**src/rtl/vc_dest_arbiter.sv**
```systemverilog
// rtl/vc_dest_arbiter.sv - VC0/VC1 to D0/D1 scheduler with INIT/IDLE/ACTIVE/ERROR control
// Optional per-destination push counters are enabled by defining ARB_STATS_EN.
module vc_dest_arbiter #(
    parameter int WORD_W = 6,
    parameter int CNT_W  = 8
) (
    input  logic              clk,
    input  logic              reset,
    input  logic              init,
    input  logic [3:0]        umbral_starve,
    input  logic              vc0_empty,
    input  logic              vc1_empty,
    input  logic [WORD_W-1:0] vc0_data,
    input  logic [WORD_W-1:0] vc1_data,
    output logic              vc0_pop,
    output logic              vc1_pop,
    input  logic              d0_almost_full,
    input  logic              d1_almost_full,
    input  logic              fifo_error,
    output logic              d0_push,
    output logic              d1_push,
    output logic [WORD_W-1:0] d_data,
    output logic              idle_out,
    output logic              active_out,
    output logic              error_out,
    output logic [CNT_W-1:0]  d0_count,
    output logic [CNT_W-1:0]  d1_count
);

    localparam int DEST_BIT = 4;

    typedef enum logic [1:0] {S_INIT, S_IDLE, S_ACTIVE, S_ERROR} state_t;

    state_t            r_state;
    state_t            w_next;
    logic              w_run;
    logic [3:0]        r_limit;
    logic [3:0]        r_starve;
    logic              r_d0_push;
    logic              r_d1_push;
    logic [WORD_W-1:0] r_d_data;

    logic              w_vc0_blk;
    logic              w_vc1_blk;
    logic              w_vc0_elig;
    logic              w_vc1_elig;
    logic              w_force_vc1;
    logic              w_gnt0;
    logic              w_gnt1;
    logic              w_gnt;
    logic [WORD_W-1:0] w_word;

    // A cycle that sees init or fifo_error never pops, so nothing lands after the transition.
    assign w_vc0_blk   = vc0_data[DEST_BIT] ? d1_almost_full : d0_almost_full;
    assign w_vc1_blk   = vc1_data[DEST_BIT] ? d1_almost_full : d0_almost_full;
    assign w_vc0_elig  = w_run && !vc0_empty && !w_vc0_blk;
    assign w_vc1_elig  = w_run && !vc1_empty && !w_vc1_blk;
    assign w_force_vc1 = (r_limit != 4'd0) && (r_starve == r_limit) && w_vc1_elig;
    assign w_gnt0      = w_vc0_elig && !w_force_vc1;
    assign w_gnt1      = w_vc1_elig && !w_gnt0;
    assign w_gnt       = w_gnt0 || w_gnt1;
    assign w_word      = w_gnt1 ? vc1_data : vc0_data;

    assign vc0_pop = w_gnt0;
    assign vc1_pop = w_gnt1;
    assign d0_push = r_d0_push;
    assign d1_push = r_d1_push;
    assign d_data  = r_d_data;

    always_ff @(posedge clk or posedge reset) begin
        if (reset) begin
            r_state <= S_INIT;
        end else begin
            r_state <= w_next;
        end
    end

    always_comb begin
        w_next = r_state;
        case (r_state)
            S_INIT: begin
                if (fifo_error)  w_next = S_ERROR;
                else if (!init)  w_next = S_IDLE;
            end
            S_IDLE: begin
                if (fifo_error)  w_next = S_ERROR;
                else if (init)   w_next = S_INIT;
                else if (w_gnt)  w_next = S_ACTIVE;
            end
            S_ACTIVE: begin
                if (fifo_error)  w_next = S_ERROR;
                else if (init)   w_next = S_INIT;
                else if (vc0_empty && vc1_empty && !w_gnt) w_next = S_IDLE;
            end
            default: w_next = S_ERROR;
        endcase
    end

    always_comb begin
        idle_out   = (r_state == S_IDLE);
        active_out = (r_state == S_ACTIVE);
        error_out  = (r_state == S_ERROR);
        w_run      = (idle_out || active_out) && !init && !fifo_error;
    end

    always_ff @(posedge clk or posedge reset) begin
        if (reset) begin
            r_limit  <= 4'd0;
            r_starve <= 4'd0;
        end else if (r_state == S_INIT) begin
            r_limit  <= umbral_starve;
            r_starve <= 4'd0;
        end else if (w_gnt0 && w_vc1_elig) begin
            if (r_starve < r_limit) r_starve <= r_starve + 4'd1;
        end else begin
            r_starve <= 4'd0;
        end
    end

    always_ff @(posedge clk or posedge reset) begin
        if (reset) begin
            r_d0_push <= 1'b0;
            r_d1_push <= 1'b0;
            r_d_data  <= '0;
        end else begin
            r_d0_push <= w_gnt && !w_word[DEST_BIT];
            r_d1_push <= w_gnt && w_word[DEST_BIT];
            if (w_gnt) r_d_data <= w_word;
        end
    end

`ifdef ARB_STATS_EN
    logic [CNT_W-1:0] r_d0_cnt;
    logic [CNT_W-1:0] r_d1_cnt;

    always_ff @(posedge clk or posedge reset) begin
        if (reset) begin
            r_d0_cnt <= '0;
            r_d1_cnt <= '0;
        end else if (r_state == S_INIT) begin
            r_d0_cnt <= '0;
            r_d1_cnt <= '0;
        end else begin
            if (r_d0_push) r_d0_cnt <= r_d0_cnt + 1'b1;
            if (r_d1_push) r_d1_cnt <= r_d1_cnt + 1'b1;
        end
    end

    assign d0_count = r_d0_cnt;
    assign d1_count = r_d1_cnt;
`else
    assign d0_count = '0;
    assign d1_count = '0;
`endif

endmodule

```
**config.mk**
```make
export PLATFORM = ihp-sg13g2
export DESIGN_NAME = vc_dest_arbiter
export DESIGN_NICKNAME = d
export VERILOG_FILES = /design/src/rtl/vc_dest_arbiter.sv
export SDC_FILE = /design/constraint.sdc
export NUM_CORES = 1
export LEC_CHECK = 0
export ABC_AREA = 1
export BUFFER_PORTS_ARGS = -buffer_cell sg13g2_buf_2
export CAP_MARGIN = 20
export CORE_MARGIN = 22
export CORE_UTILIZATION = 35
export CTS_CLUSTER_SIZE = 7
export DETAILED_ROUTE_END_ITERATION = 6
export GPL_TIMING_DRIVEN = 0
export PLACE_DENSITY = 0.64
export SETUP_SLACK_MARGIN = 0.5
export SYNTH_ARGS = -nofsm -noshare
export SYNTH_HDL_FRONTEND = slang
export SYNTH_SLANG_ARGS = --single-unit
```
**constraint.sdc**
```tcl
create_clock -name clk -period 1 [get_ports clk]
set_input_delay 0.1 -clock clk [delete_from_list [all_inputs] [get_ports clk]]
set_output_delay 0.1 -clock clk [all_outputs]
set_load 0.03 [all_outputs]
```
After elaboration in Yosys (flattened, before gate mapping)

Index checks and enable logic that the tools add are counted.

Equal/unequal tests: 8
Add/subtract/negate cells: 1
Reductions and logical operators: 30
Order comparisons: 1
Multiplexer cells: 15

Operators by type and width:

| operator            | number |
|---|---|
| $mux 2              | 8 |
| $logic_and 1x1->1   | 15 |
| $mux 4              | 3 |
| $logic_not 1->1     | 10 |
| $ne 4x3->1 const B  | 2 |
| $mux 6              | 1 |
| $pmux 2 s3          | 1 |
| $add 4x1->4 const B | 1 |
| $eq 2x2->1 const B  | 2 |
| $eq 4x4->1          | 1 |
| $lt 4x4->1          | 1 |
| $reduce_bool 4->1   | 1 |
| $ne 3x2->1 const B  | 1 |
| $ne 3x3->1 const B  | 1 |
| $reduce_and 3->1    | 1 |
| $eq 2x1->1 const B  | 1 |
| $logic_not 2->1     | 1 |
| $logic_or 1x1->1    | 2 |
| $mux 1              | 2 |

Word-level logic and storage cells: 61
Register bits: 18

Longest topological paths before layout

Gate-level depths: netlist of run 1.

Depth in word-level cells: 18
Depth in mapped cells: 11
Gate-level depth less buffers: 11

Worst setup path after synthesis of run 1

Ideal clock, no wire load.

Kind: reg-to-reg
Start point: register r_state[1]
End point: register r_d_data[4] (netlist: d_data[4])
Data required time: 879 ps
Setup slack: -58 ps
Cell stages (with the launch flop): 9
Setup time: 121 ps
Arrival: 937 ps
Path through: dfrbpq_1 nor2_2 nor3_2 nand2_2 inv_2 a21oi_2 nand2_1 nand3_1 nand2_1

Cells in the longest elaborated chain, start to end: 12

RTL lines:

| item                                       | line     | source |
|---|---|---|
| start, declared                            | 34       | `state_t r_state;` |
| start signal, assigned                     | 74       | `r_state <= w_next;` |
| $eq 2x1->1 or $eq 2x2->1 (tied branches)   | 100, 101 |  |
| $logic_or 1x1->1 *                         | 103      | `w_run = (idle_out \|\| active_out) && !init && !fifo_error;` |
| $logic_and 1x1->1 * (2 in series)          | 103      |  |
| $logic_and 1x1->1 (2 in series)            | 57       | `assign w_vc1_elig = w_run && !vc1_empty && !w_vc1_blk;` |
| $logic_and 1x1->1                          | 58       | `assign w_force_vc1 = (r_limit != 4'd0) && (r_starve == r_limit) && w_vc1_elig;` |
| $logic_not 1->1                            | 59       | `assign w_gnt0 = w_vc0_elig && !w_force_vc1;` |
| $logic_and 1x1->1                          | 59       |  |
| $logic_not 1->1                            | 60       | `assign w_gnt1 = w_vc1_elig && !w_gnt0;` |
| $logic_and 1x1->1 *                        | 60       |  |
| net vc1_pop                                | 16       | `output logic vc1_pop,` |
| $mux 6 or $logic_or 1x1->1 (tied branches) | 62, 61   |  |
| end signal, assigned                       | 128      | `if (w_gnt) r_d_data <= w_word;` |
| end, declared                              | 41       | `logic [WORD_W-1:0] r_d_data;` |

Mark *: on every way through the listed nets, which the timed path passes. The rest lies on a longest branch.
A chain may end at the register's enable or synchronous reset.

Worst setup path in the final report of run 1

Start point: register r_starve[2]
End point: register r_starve[2]

Cells in the longest elaborated chain, start to end: 8

RTL lines:

| item                                                                | line | source |
|---|---|---|
| start, declared                                                     | 38   | `logic [3:0] r_starve;` |
| start signal, assigned                                              | 114  | `if (r_starve < r_limit) r_starve <= r_starve + 4'd1;` |
| parallel branches: the longest is 8 deep, another holds $add 4x1->4 | n/a  |  |

Parallel ways; which one is timed is not known. The select of a mux whose other input is x is not followed.

==> impl_results.md, run 1 <==
* Status: complete, but fails checks
* Failing checks: setup timing
* Critical Path Fanout Max at 5
* CTS tree: built
* GPL Wtd Cong at around 0.56
* Mapped Avg Cell Area at between 10 and 15 um^2
* Complex-gate fraction of the synthesized area at around 7.2%
* Pin count of the biggest net entering global routing at 9
* Top Ports at 53
* Hold Vio Cnt, Final at 0
* Final setup vio count at 16
* Fraction of layout cells with a size suffix above 1 at ~44%
* Initial Utilization at between 30 and 40%
* DR WL/cell at roughly 20 um
* Leakage at 174.7 nW
* Share of the synthesized area in the top cell type at around 42%
* Post-Synthesis Cells at ~170
* WS Path Type: register to register
* Initial antenna violation count at 0
* Vias in the first global route at about 1300
* HPWL Detailed at about 3.8 mm
* Synth cell types at 20
* Final Critical Period at approximately 1200 ps
* Die width at between 100 and 150 um
* Iter 0 DRT Violations at 61
* Worst VDD drop at ~5.4 mV
* Startpoint Class: register
* Max-cap viol count at 0
* Placed cell count at between 200 and 250
* Pwr dens at approximately 900 nW/um^2
* Max Fclk at 0.8692 GHz
* Reg2Reg Setup Slack at -150 ps
* Post-route setup slack at -150.5 ps
* YS warnings at 1
* Relative slew margins at 92.43%
* Mux cell area share after synthesis at less than 1%
* Largest family of logic cells by synthesized area: simple AND/OR/NAND/NOR gates
* Max-slew violations at 0
* Top cells by area, synth: dfrbpq_1, nand2_1, nand3_1, buf_1, nor2_1
* Worst Hold End: r_limit[3]
* Via density per instance at roughly 4.6
* Max-fanout violation count at 0
* Crit path arrival time at about 1200 ps
* Clock-pin slew of the registers on the worst-case setup and hold paths at about 40 ps
* Hold Crit Class: primary input to register
* GRT Residual Overflow at 0
* Area Overhead vs Synth at 65.17%
* Total GRT Usage at ~5.4%
* Most common cell after layout, fill and taps aside: buf_1
* Final Cycle Share at 115.1%
* HP Start: umbral_starve[3]
* Mapped Area at 2099 um^2
* Simple-gate portion of the synthesized area at about 36%
* FF-to-FF End: r_starve[2]
* Diodes inserted at 0
* Worst-case reg-to-reg path depth at 13
* # Taps at 0
* Cell Count, Final, Fillers Out at about 270
* Leading cell types in the layout, fill and taps excluded: buf_1, nand2_1, buf_2
* Clock Path Buffers at 2
* TritonCTS Buffers at 5
* RSZ-0062 raised after global routing: yes
* Yosys top cell by area: dfrbpq_1
* Req. time, crit path at around 1100 ps
* Synth Register Bits at 18
* Root buffer selected by CTS: buf_4
* Worst Hold Path Cells at 3
* First-pass GRT wire length at about 8.2 mm
* Post-cts hold buffer count at 0
* Final ANT Viol Nets at 0
* Vias at 1243
* Final nets at a little under 300
* Die height at roughly 120 um
* Detail Route Metal3 WL at between 2 and 2.5 mm
* Clk sink count at 18
* XOR/XNOR Fraction of Synth Area at under 10%
* TNS Setup at -1718 ps
* Total Wirelength at around 5.6 mm
* Sequential share of the synthesized area at about 42%
* Layout fillers at roughly 340
* Core box area at between 5000 and 6000 um^2
* H-tree levels at 2
* RR Startpoint: r_starve[2]
* Setup crit end kind: register
* Routed Metal2 length at 3.285 mm
* # port buffers at 36
* Num rows at 20
* Die area at 14750 um^2
* DRT Pass-1 Iters at 4
* Metal4 WL at 114 um
* Clock Skew at roughly 4.8 ps
* Residual DRC at 0
* Worst Tran Pin Value at 189.8 ps
* Skew-Pair Late Insertion Delay at 190 ps
* Highest Signal Layer: Metal4
[layout make-up]
| type | instances | area (um^2) | share of cell area [%] |
|---|---|---|---|
| multi-input cells | 112 | 1074 | 30.98 |
| plain buffers | 16 | 116.1 | 3.349 |
| clock buffers | 6 | 79.83 | 2.302 |
| repair buffers | 80 | 1018 | 29.36 |
| tie cells | 16 | 116.1 | 3.349 |
| clock inverters | 2 | 10.89 | 0.3140 |
| inverters | 21 | 145.2 | 4.186 |
| flip-flops and latches | 18 | 907.2 | 26.16 |
[timing repair]
item / 4_1_cts / 5_1_grt
setup buffers: 32 / 8
gates cloned: 0 / 0
endpoints found under the setup margin: 39 / 31
resized for setup: 57 / 28
pin swaps: 16 / 12
[sequential cells by signal, summed over array words and instances (netlist names)]
signal / count
d_data: 6
r_limit: 4
r_starve: 4
r_state: 2
d0_push: 1
d1_push: 1
[per-stage QoR]
step / hold slack [ps] / util, % / setup WS (ps) / power [mW] / cell area (um^2)
after floorplan: 199.4 / - / -37.71 / 1.936 / 2257
after global placement: 267.5 / 44.22 / -188.2 / 2.171 / 2584
after detailed placement: 268.8 / 44.72 / -338.3 / 2.187 / 2613
after CTS: 68.30 / 55.90 / -128.3 / 2.913 / 3266
after global routing: 75.57 / 59.35 / -261.9 / 3.213 / 3467
final: 74.14 / 59.35 / -150.5 / 3.056 / 3467
[cells in the mapped netlist (all sizes together)]
cell and count:
a21oi 7, buf 16, dfrbpq 18, inv 21, mux2 1, nand2 48
nand2b 3, nand3 15, nor2 18, nor2b 3, nor3 5, o21ai 9
tielo 1, xnor2 2, xor2 1
[layer usage]
metal	GRT usage (%)	vias to the layer above
Metal5	0	-
Metal4	0	0
Metal3	8.350	20
Metal2	13.78	511
Metal1	-	712
[report_power, final]
group,switching [mW],internal [mW]
registers,0.121,1.29
logic,0.611,0.651
clock network,0.179,0.201
total,0.912,2.14
[worst max-delay path: stages, from the launching register on]
cell and delay, ps:
dfrbpq_2 220, inv_2 40, buf_1 60, buf_1 60, buf_1 60, buf_1 60
buf_1 60, buf_1 60, buf_1 60, buf_1 70, buf_2 70, buf_1 60
buf_1 60, o21ai_1 70
[cells by family (layout without fill, tap and decap cells)]
logic type      count (synthesis)  after routing
other cells                     1             16
xor+xnor                        3              3
compound gates                 16             16
flops                          18             18
buf+inv                        37            125
simple gates                   92             92
mux                             1              1
[worst max path at each step]
| stage | cells past startpoint | endpoint | from |
|---|---|---|---|
| after floorplan | 8 | d_data[4] | r_state[0] |
| after global placement | 10 | r_state[1] | r_state[0] |
| after detailed placement | 12 | r_state[1] | r_state[0] |
| after CTS | 7 | vc1_pop | r_state[1] |
| after global routing | 10 | d_data[4] | r_limit[3] |
| final | 13 | r_starve[2] | r_starve[2] |
No activity file was read; power rests on OpenSTA's default activity.
==> inputs of run 2 (changes only) <==
--- a/config.mk
+++ b/config.mk
@@ -5,7 +5,7 @@
 export SDC_FILE = /design/constraint.sdc
 export NUM_CORES = 1
 export LEC_CHECK = 0
-export ABC_AREA = 1
+export ABC_AREA = 0
 export BUFFER_PORTS_ARGS = -buffer_cell sg13g2_buf_2
 export CAP_MARGIN = 20
 export CORE_MARGIN = 22
@@ -13,7 +13,7 @@
 export CTS_CLUSTER_SIZE = 7
 export DETAILED_ROUTE_END_ITERATION = 6
 export GPL_TIMING_DRIVEN = 0
-export PLACE_DENSITY = 0.64
+export PLACE_DENSITY = 0.65
 export SETUP_SLACK_MARGIN = 0.5
 export SYNTH_ARGS = -nofsm -noshare
 export SYNTH_HDL_FRONTEND = slang
==> run 2 against run 1 <==
  * The run still ends with setup timing unresolved
  * Synthesized area is 9.9% lower
  * Critical path type is now register to primary output
  * Die area down 6.3%
  * Wire length is 3.1% lower
  * Non-clock buffer count decreased by 8
  * Sequential cell count did not move
  * First-iteration DRC count fell by 1.6%
  * Worst hold slack improved by 6.9 ps
==> impl_results.md, run 2 <==
* Status: complete, but fails checks
* Failing checks: setup timing
* Worst Hold Path Cells at 3
* Share of the synthesized area in the top cell type at between 40% and 50%
* Max reg flops at 6
* TNS Setup at -5286 ps
* Via density per instance at ~5.1
* Worst VDD drop at ~5.2 mV
* Top Ports at 53
* Clock-pin slew of the registers on the worst-case setup and hold paths at 40 ps
* Routed Metal2 length at 2.999 mm
* Place WS at -324.8 ps
* Worst Tran Pin Value at 310.2 ps
* Total power at about 1.9 mW
* Diodes inserted at 0
* Area Overhead vs Synth at 67.11%
* Final setup vio count at 14
* First-pass GRT wire length at a little under 8 mm
* Cell family with most CP delay: buffers and inverters
* Detail Route Metal3 WL at approximately 2.3 mm
* Clock Skew at between 5 and 6 ps
* Post-synth top cells: dfrbpq_1, buf_1, o21ai_1
* CTS tree: built
* Relative slew margins at roughly 88%
* Post-cts hold buffer count at 0
* Req. time, crit path at about 900 ps
* Buf/Inv on CP at 5
* Fraction of layout cells with a size suffix above 1 at a little over two fifths
* Highest Signal Layer: Metal5
* Layout fillers at around 280
* Mapped Area at around 1900 um^2
* DR WL/cell at between 20 and 30 um
* Crit-path slowest cell: dfrbpq_2
* Clock Path Buffers at 2
* Post-route setup slack at -460.9 ps
* Core box area at 5274 um^2
* Clk sink count at 18
* Post-Synthesis Cells at ~120
* Initial antenna violation count at 0
* Pin count of the biggest net entering global routing at 9
* DRT Pass-1 Iters at 4
* Synth cell types at 26
* GRT Residual Overflow at 0
* Synth Register Bits at 18
* Final nets at 238
* Die height at between 100 and 150 um
* Worst hold slack at a little over 80 ps
* CP Cell Sequence: xnor2_1 -> nand4_1 -> buf_1 -> a221oi_1 -> buf_4 -> or2_2 -> buf_8 -> inv_8 -> buf_16
* Hold Vio Cnt, Final at 0
* # port buffers at 36
* Final ANT Viol Nets at 0
* Crit path largest cell delay at approximately 200 ps
* Max-cap viol count at 0
* Vias in the first global route at 1123
* Vias at between 1000 and 1500
* Top cells by area, synth: dfrbpq_1, o21ai_1, buf_1, mux2_1, xnor2_1
* Critical Path Fanout Max at 5
* Iter 0 DRT Violations at 60
* TritonCTS Buffers at 5
* Skew-Pair Late Insertion Delay at approximately 190 ps
* Initial Utilization at 35.88%
* Reg2Reg Setup Slack at -460 ps
* Total GRT Usage at between 5 and 6%
* Residual DRC at 0
* Num rows at 19
* GPL Wtd Cong at between 0.5 and 0.6
* Setup crit end kind: primary output
* Total Wirelength at 5.411 mm
* Pwr dens at 601.6 nW/um^2
* Sequential share of the synthesized area at between 40% and 50%
* YS warnings at 1
* Die width at around 120 um
* Mapped Avg Cell Area at between 15 and 20 um^2
* Leakage at roughly 160 nW
* Startpoint Class: register
* Hold Crit Class: primary input to register
* Root buffer selected by CTS: buf_4
* Max-fanout violation count at 0
* Worst Hold End: r_limit[3]
* Die area at ~14000 um^2
* Yosys top cell by area: dfrbpq_1
* Max Fclk at between 0.6 and 0.7 GHz
* Metal4 WL at between 100 and 150 um
* Worst-case reg-to-reg path depth at 12
* FF-to-FF End: r_starve[2]
* H-tree levels at 2
* RSZ-0062 raised after global routing: yes
* Most common cell after layout, fill and taps aside: buf_1
* Dominant synthesized flop cell: dfrbpq_1
* Max-slew violations at 0
* RR Startpoint: r_limit[3]
* Final Cycle Share at 146.1%
* # Taps at 0
* Final Critical Period at about 1500 ps
* HPWL Detailed at about 3.7 mm
* Count leader, synth: dfrbpq_1
* Leading cell types in the layout, fill and taps excluded: buf_1, buf_2, buf_8
* WS Path Type: register to primary output
* Crit path arrival time at 1360 ps
* HP Start: umbral_starve[3]
## run 2: cell types whose count changed after synthesis, sizes merged, moves of 4 or more
cell,previous run,this run
o21ai,9,15
inv,21,12
nor3,5,1
a22oi,0,5
mux2,1,7
nand3,15,1
nor2,18,9
nand2,48,6
## run 2: cells by family after synthesis
logic type	after synthesis	synth area share, %
AND/OR/NAND/NOR	33	15.92
other	1	0.3835
multiplexers	7	6.904
AO/OA/AOI/OAI	28	14.47
flip-flops	18	46.60
XOR/XNOR	5	3.835
buffers and inverters	31	11.89
## run 2: how the worst max path moves through the flow
stage	endpoint	startpoint	cells after the start
after global placement	d_data[4]	r_limit[2]	6
after CTS	r_starve[2]	r_limit[2]	12
final	vc0_pop	r_limit[3]	9
after floorplan	d_data[4]	r_starve[1]	6
after detailed placement	d_data[4]	r_limit[2]	6
after global routing	r_starve[2]	r_limit[3]	12
## run 2: final cells by class
class	count	area (um^2)	area share [%]
plain buffers	19	168.7	5.336
clock buffers	6	79.83	2.524
clock inverters	2	10.89	0.3442
inverters	12	92.53	2.926
multi-input cells	73	818.3	25.87
flip-flops and latches	18	907.2	28.69
tie cells	16	116.1	3.672
repair buffers	69	968.9	30.64
## run 2: worst register-to-register path: stages (launching register included)
cell	delay [ps]
dfrbpq_2	200
xnor2_1	100
nand4_1	180
buf_1	110
buf_1	60
buf_1	60
buf_1	60
buf_1	60
buf_2	70
buf_2	80
o21ai_1	130
or3_2	180
a21oi_2	50
## run 2: per-stage QoR
stage | area (um^2) | utilization [%] | std cells
after global placement | 2386 | 45.24 | 174
after floorplan | 2059 | - | 138
after detailed placement | 2408 | 45.65 | 177
after CTS | 2963 | 56.17 | 206
after global routing | 3163 | 59.96 | 215
final | 3163 | 59.96 | 215
## run 2: where the power goes
group          switching (mW)  internal [mW]
Combinational           0.204          0.215
Clock                   0.177          0.201
Sequential             0.0388           1.07
Total                   0.420           1.48
## run 2: layer usage
metal	vias up	GRT usage (%)
Metal5	-	0
Metal1	576	-
Metal2	500	13.04
Metal3	24	8.398
Metal4	2	0
## run 2: repair_timing
action | in CTS | in global routing
resized for setup | 56 | 13
setup buffers | 21 | 9
pin swaps | 10 | 12
endpoints found under the setup margin | 39 | 31
==> inputs of run 3 (changes only) <==
--- a/config.mk
+++ b/config.mk
@@ -8,6 +8,7 @@
 export ABC_AREA = 0
 export BUFFER_PORTS_ARGS = -buffer_cell sg13g2_buf_2
 export CAP_MARGIN = 20
+export CORE_ASPECT_RATIO = 0.9
 export CORE_MARGIN = 22
 export CORE_UTILIZATION = 35
 export CTS_CLUSTER_SIZE = 7
==> run 3 against run 2 <==
  * The run still ends with setup timing unresolved
  * Wire length decreased by 7.8%
  * Register-to-register slack gained 150 ps
  * Fmax increased by 11%
  * Critical path depth decreased by 1
  * Setup slack better by 140 ps
==> impl_results.md, run 3 (same netlist as run 2, synthesis figures left out) <==
* Final setup vio count at 14
* DRT Pass-1 Iters at 4
* Relative slew margins at a little over 90%
* FF-to-FF End: d_data[4]
* Final nets at 232
* Reg2Reg Setup Slack at -310 ps
* Max-fanout violation count at 0
* Capture point of the critical path: vc0_pop
* RSZ-0062 raised after global routing: yes
* Max-slew violations at 0
* Initial antenna violation count at 0
* # port buffers at 36
* Die height at 113.8 um
* Final ANT Viol Nets at 0
* CP startpoint: r_starve[3]
* WS Path Type: register to primary output
* Worst VDD drop at 8.417 mV
* Die width at roughly 120 um
* Fraction of layout cells with a size suffix above 1 at approximately 42%
* Req. time, crit path at approximately 900 ps
* Skew-Pair Late Insertion Delay at roughly 190 ps
* Max reg flops at 6
* GRT Residual Overflow at 0
* Iter 0 DRT Violations at 44
* Total GRT Usage at 4.863%
* Clock-pin slew of the registers on the worst-case setup and hold paths at roughly 40 ps
* Metal2 Usage GRT at between 10% and 20%
* Max Fclk at between 0.7 and 0.8 GHz
* TNS Setup at -3327 ps
* Die area at roughly 14000 um^2
* Final Cycle Share at 131.7%
* H-tree levels at 2
* Hold Vio Cnt, Final at 0
* Leakage at ~170 nW
* Leading cell types in the layout, fill and taps excluded: buf_1, buf_2, buf_8
* Worst-case reg-to-reg path depth at 7
* DR WL/cell at 23.86 um
* CTS tree: built
* Post-route setup slack at -316.6 ps
* RR Startpoint: r_starve[3]
* Via density per instance at a little over 5
* Pwr dens at a little over 600 nW/um^2
* Pin count of the biggest net entering global routing at 9
* Clock Skew at ~7 ps
* Grt peak-use layer: Metal2
* Startpoint Class: register
* Residual DRC at 0
* TritonCTS Buffers at 5
* Metal3 Usage GRT at 6.805%
* Top Ports at 53
* Metal4 GRT Util at 0%
* Critical Path Fanout Max at 2
* Root buffer selected by CTS: buf_4
* Area Overhead vs Synth at 60.98%
* Fin area at a little over 3000 um^2
* # Taps at 0
* Area after DPL at between 2000 and 2500 um^2
* Most common cell after layout, fill and taps aside: buf_1
* Core box area at about 5300 um^2
* First-pass GRT wire length at 6.969 mm
* Vias at around 1100
* Num rows at 18
* Worst Tran Pin Value at roughly 240 ps
* Crit path arrival time at roughly 1200 ps
* Total power at ~1.9 mW
* Initial Utilization at 35.99%
* Clk sink count at 18
* GPL Wtd Cong at between 0.5 and 0.6
* Vias in the first global route at approximately 1000
* Setup crit end kind: primary output
* Clock Path Buffers at 2
* Final Critical Period at ~1300 ps
* Total Wirelength at 4.987 mm
* Hold Crit Class: primary input to register
* Post-layout util at ~58%
* Diodes inserted at 0
* Failing checks: setup timing
* HPWL Detailed at 3.618 mm
* Max-cap viol count at 0
* Status: complete, but fails checks
==> run 3: how the worst min path moves through the flow <==
stage	end	from	slack [ps]	depth (start not counted)
after floorplan	r_limit[3]	umbral_starve[3]	200	2
after global placement	r_limit[3]	umbral_starve[3]	270	3
after detailed placement	r_limit[3]	umbral_starve[3]	280	3
after CTS	r_limit[3]	umbral_starve[3]	80	3
after global routing	r_limit[3]	umbral_starve[3]	70	3
final	r_limit[3]	umbral_starve[3]	70	3
==> run 3: cell type report <==
class	count	area [um^2]
plain buffers	19	177.8
clock buffers	6	79.83
clock inverters	2	10.89
fillers	283	2212
inverters	12	92.53
multi-input cells	73	805.6
flip-flops and latches	18	912.6
tie cells	16	116.1
repair buffers	63	851.0
==> run 3: timing repair <==
item,CTS,global route
hold buffers,0,0
endpoints found under the setup margin,31,31
pin swaps,11,5
setup buffers,18,6
resized for setup,53,9
cloned,0,0
==> run 3: routing by layer <==
layer   wire, um  vias up
Metal2      2959      450
Metal1         -      571
Metal3      1910       38
Metal5         0        -
Metal4       117        0
==> run 3: per-stage QoR <==
stage / hold WS [ps] / setup WS (ps) / instances
after floorplan: 199.4 / -214.7 / 138
after global placement: 269.9 / -285.0 / 174
after detailed placement: 278.4 / -303.7 / 177
after CTS: 75.55 / -324.5 / 203
after global routing: 69.48 / -381.9 / 209
final: 72.77 / -316.6 / 209
==> run 3: worst max-delay path, stage by stage, from the launching register on <==
cell and delay (ps):
dfrbpq_2 200, xnor2_1 90, nand4_1 160, a221oi_1 190
buf_4 140, or2_2 80, buf_8 70, inv_8 20
buf_16 70
==> run 3: power by group <==
group / switching, mW / internal (mW) / total (mW)
sequential: 0.0360 / 1.07 / 1.10
combinational: 0.195 / 0.207 / 0.402
clock: 0.169 / 0.201 / 0.370
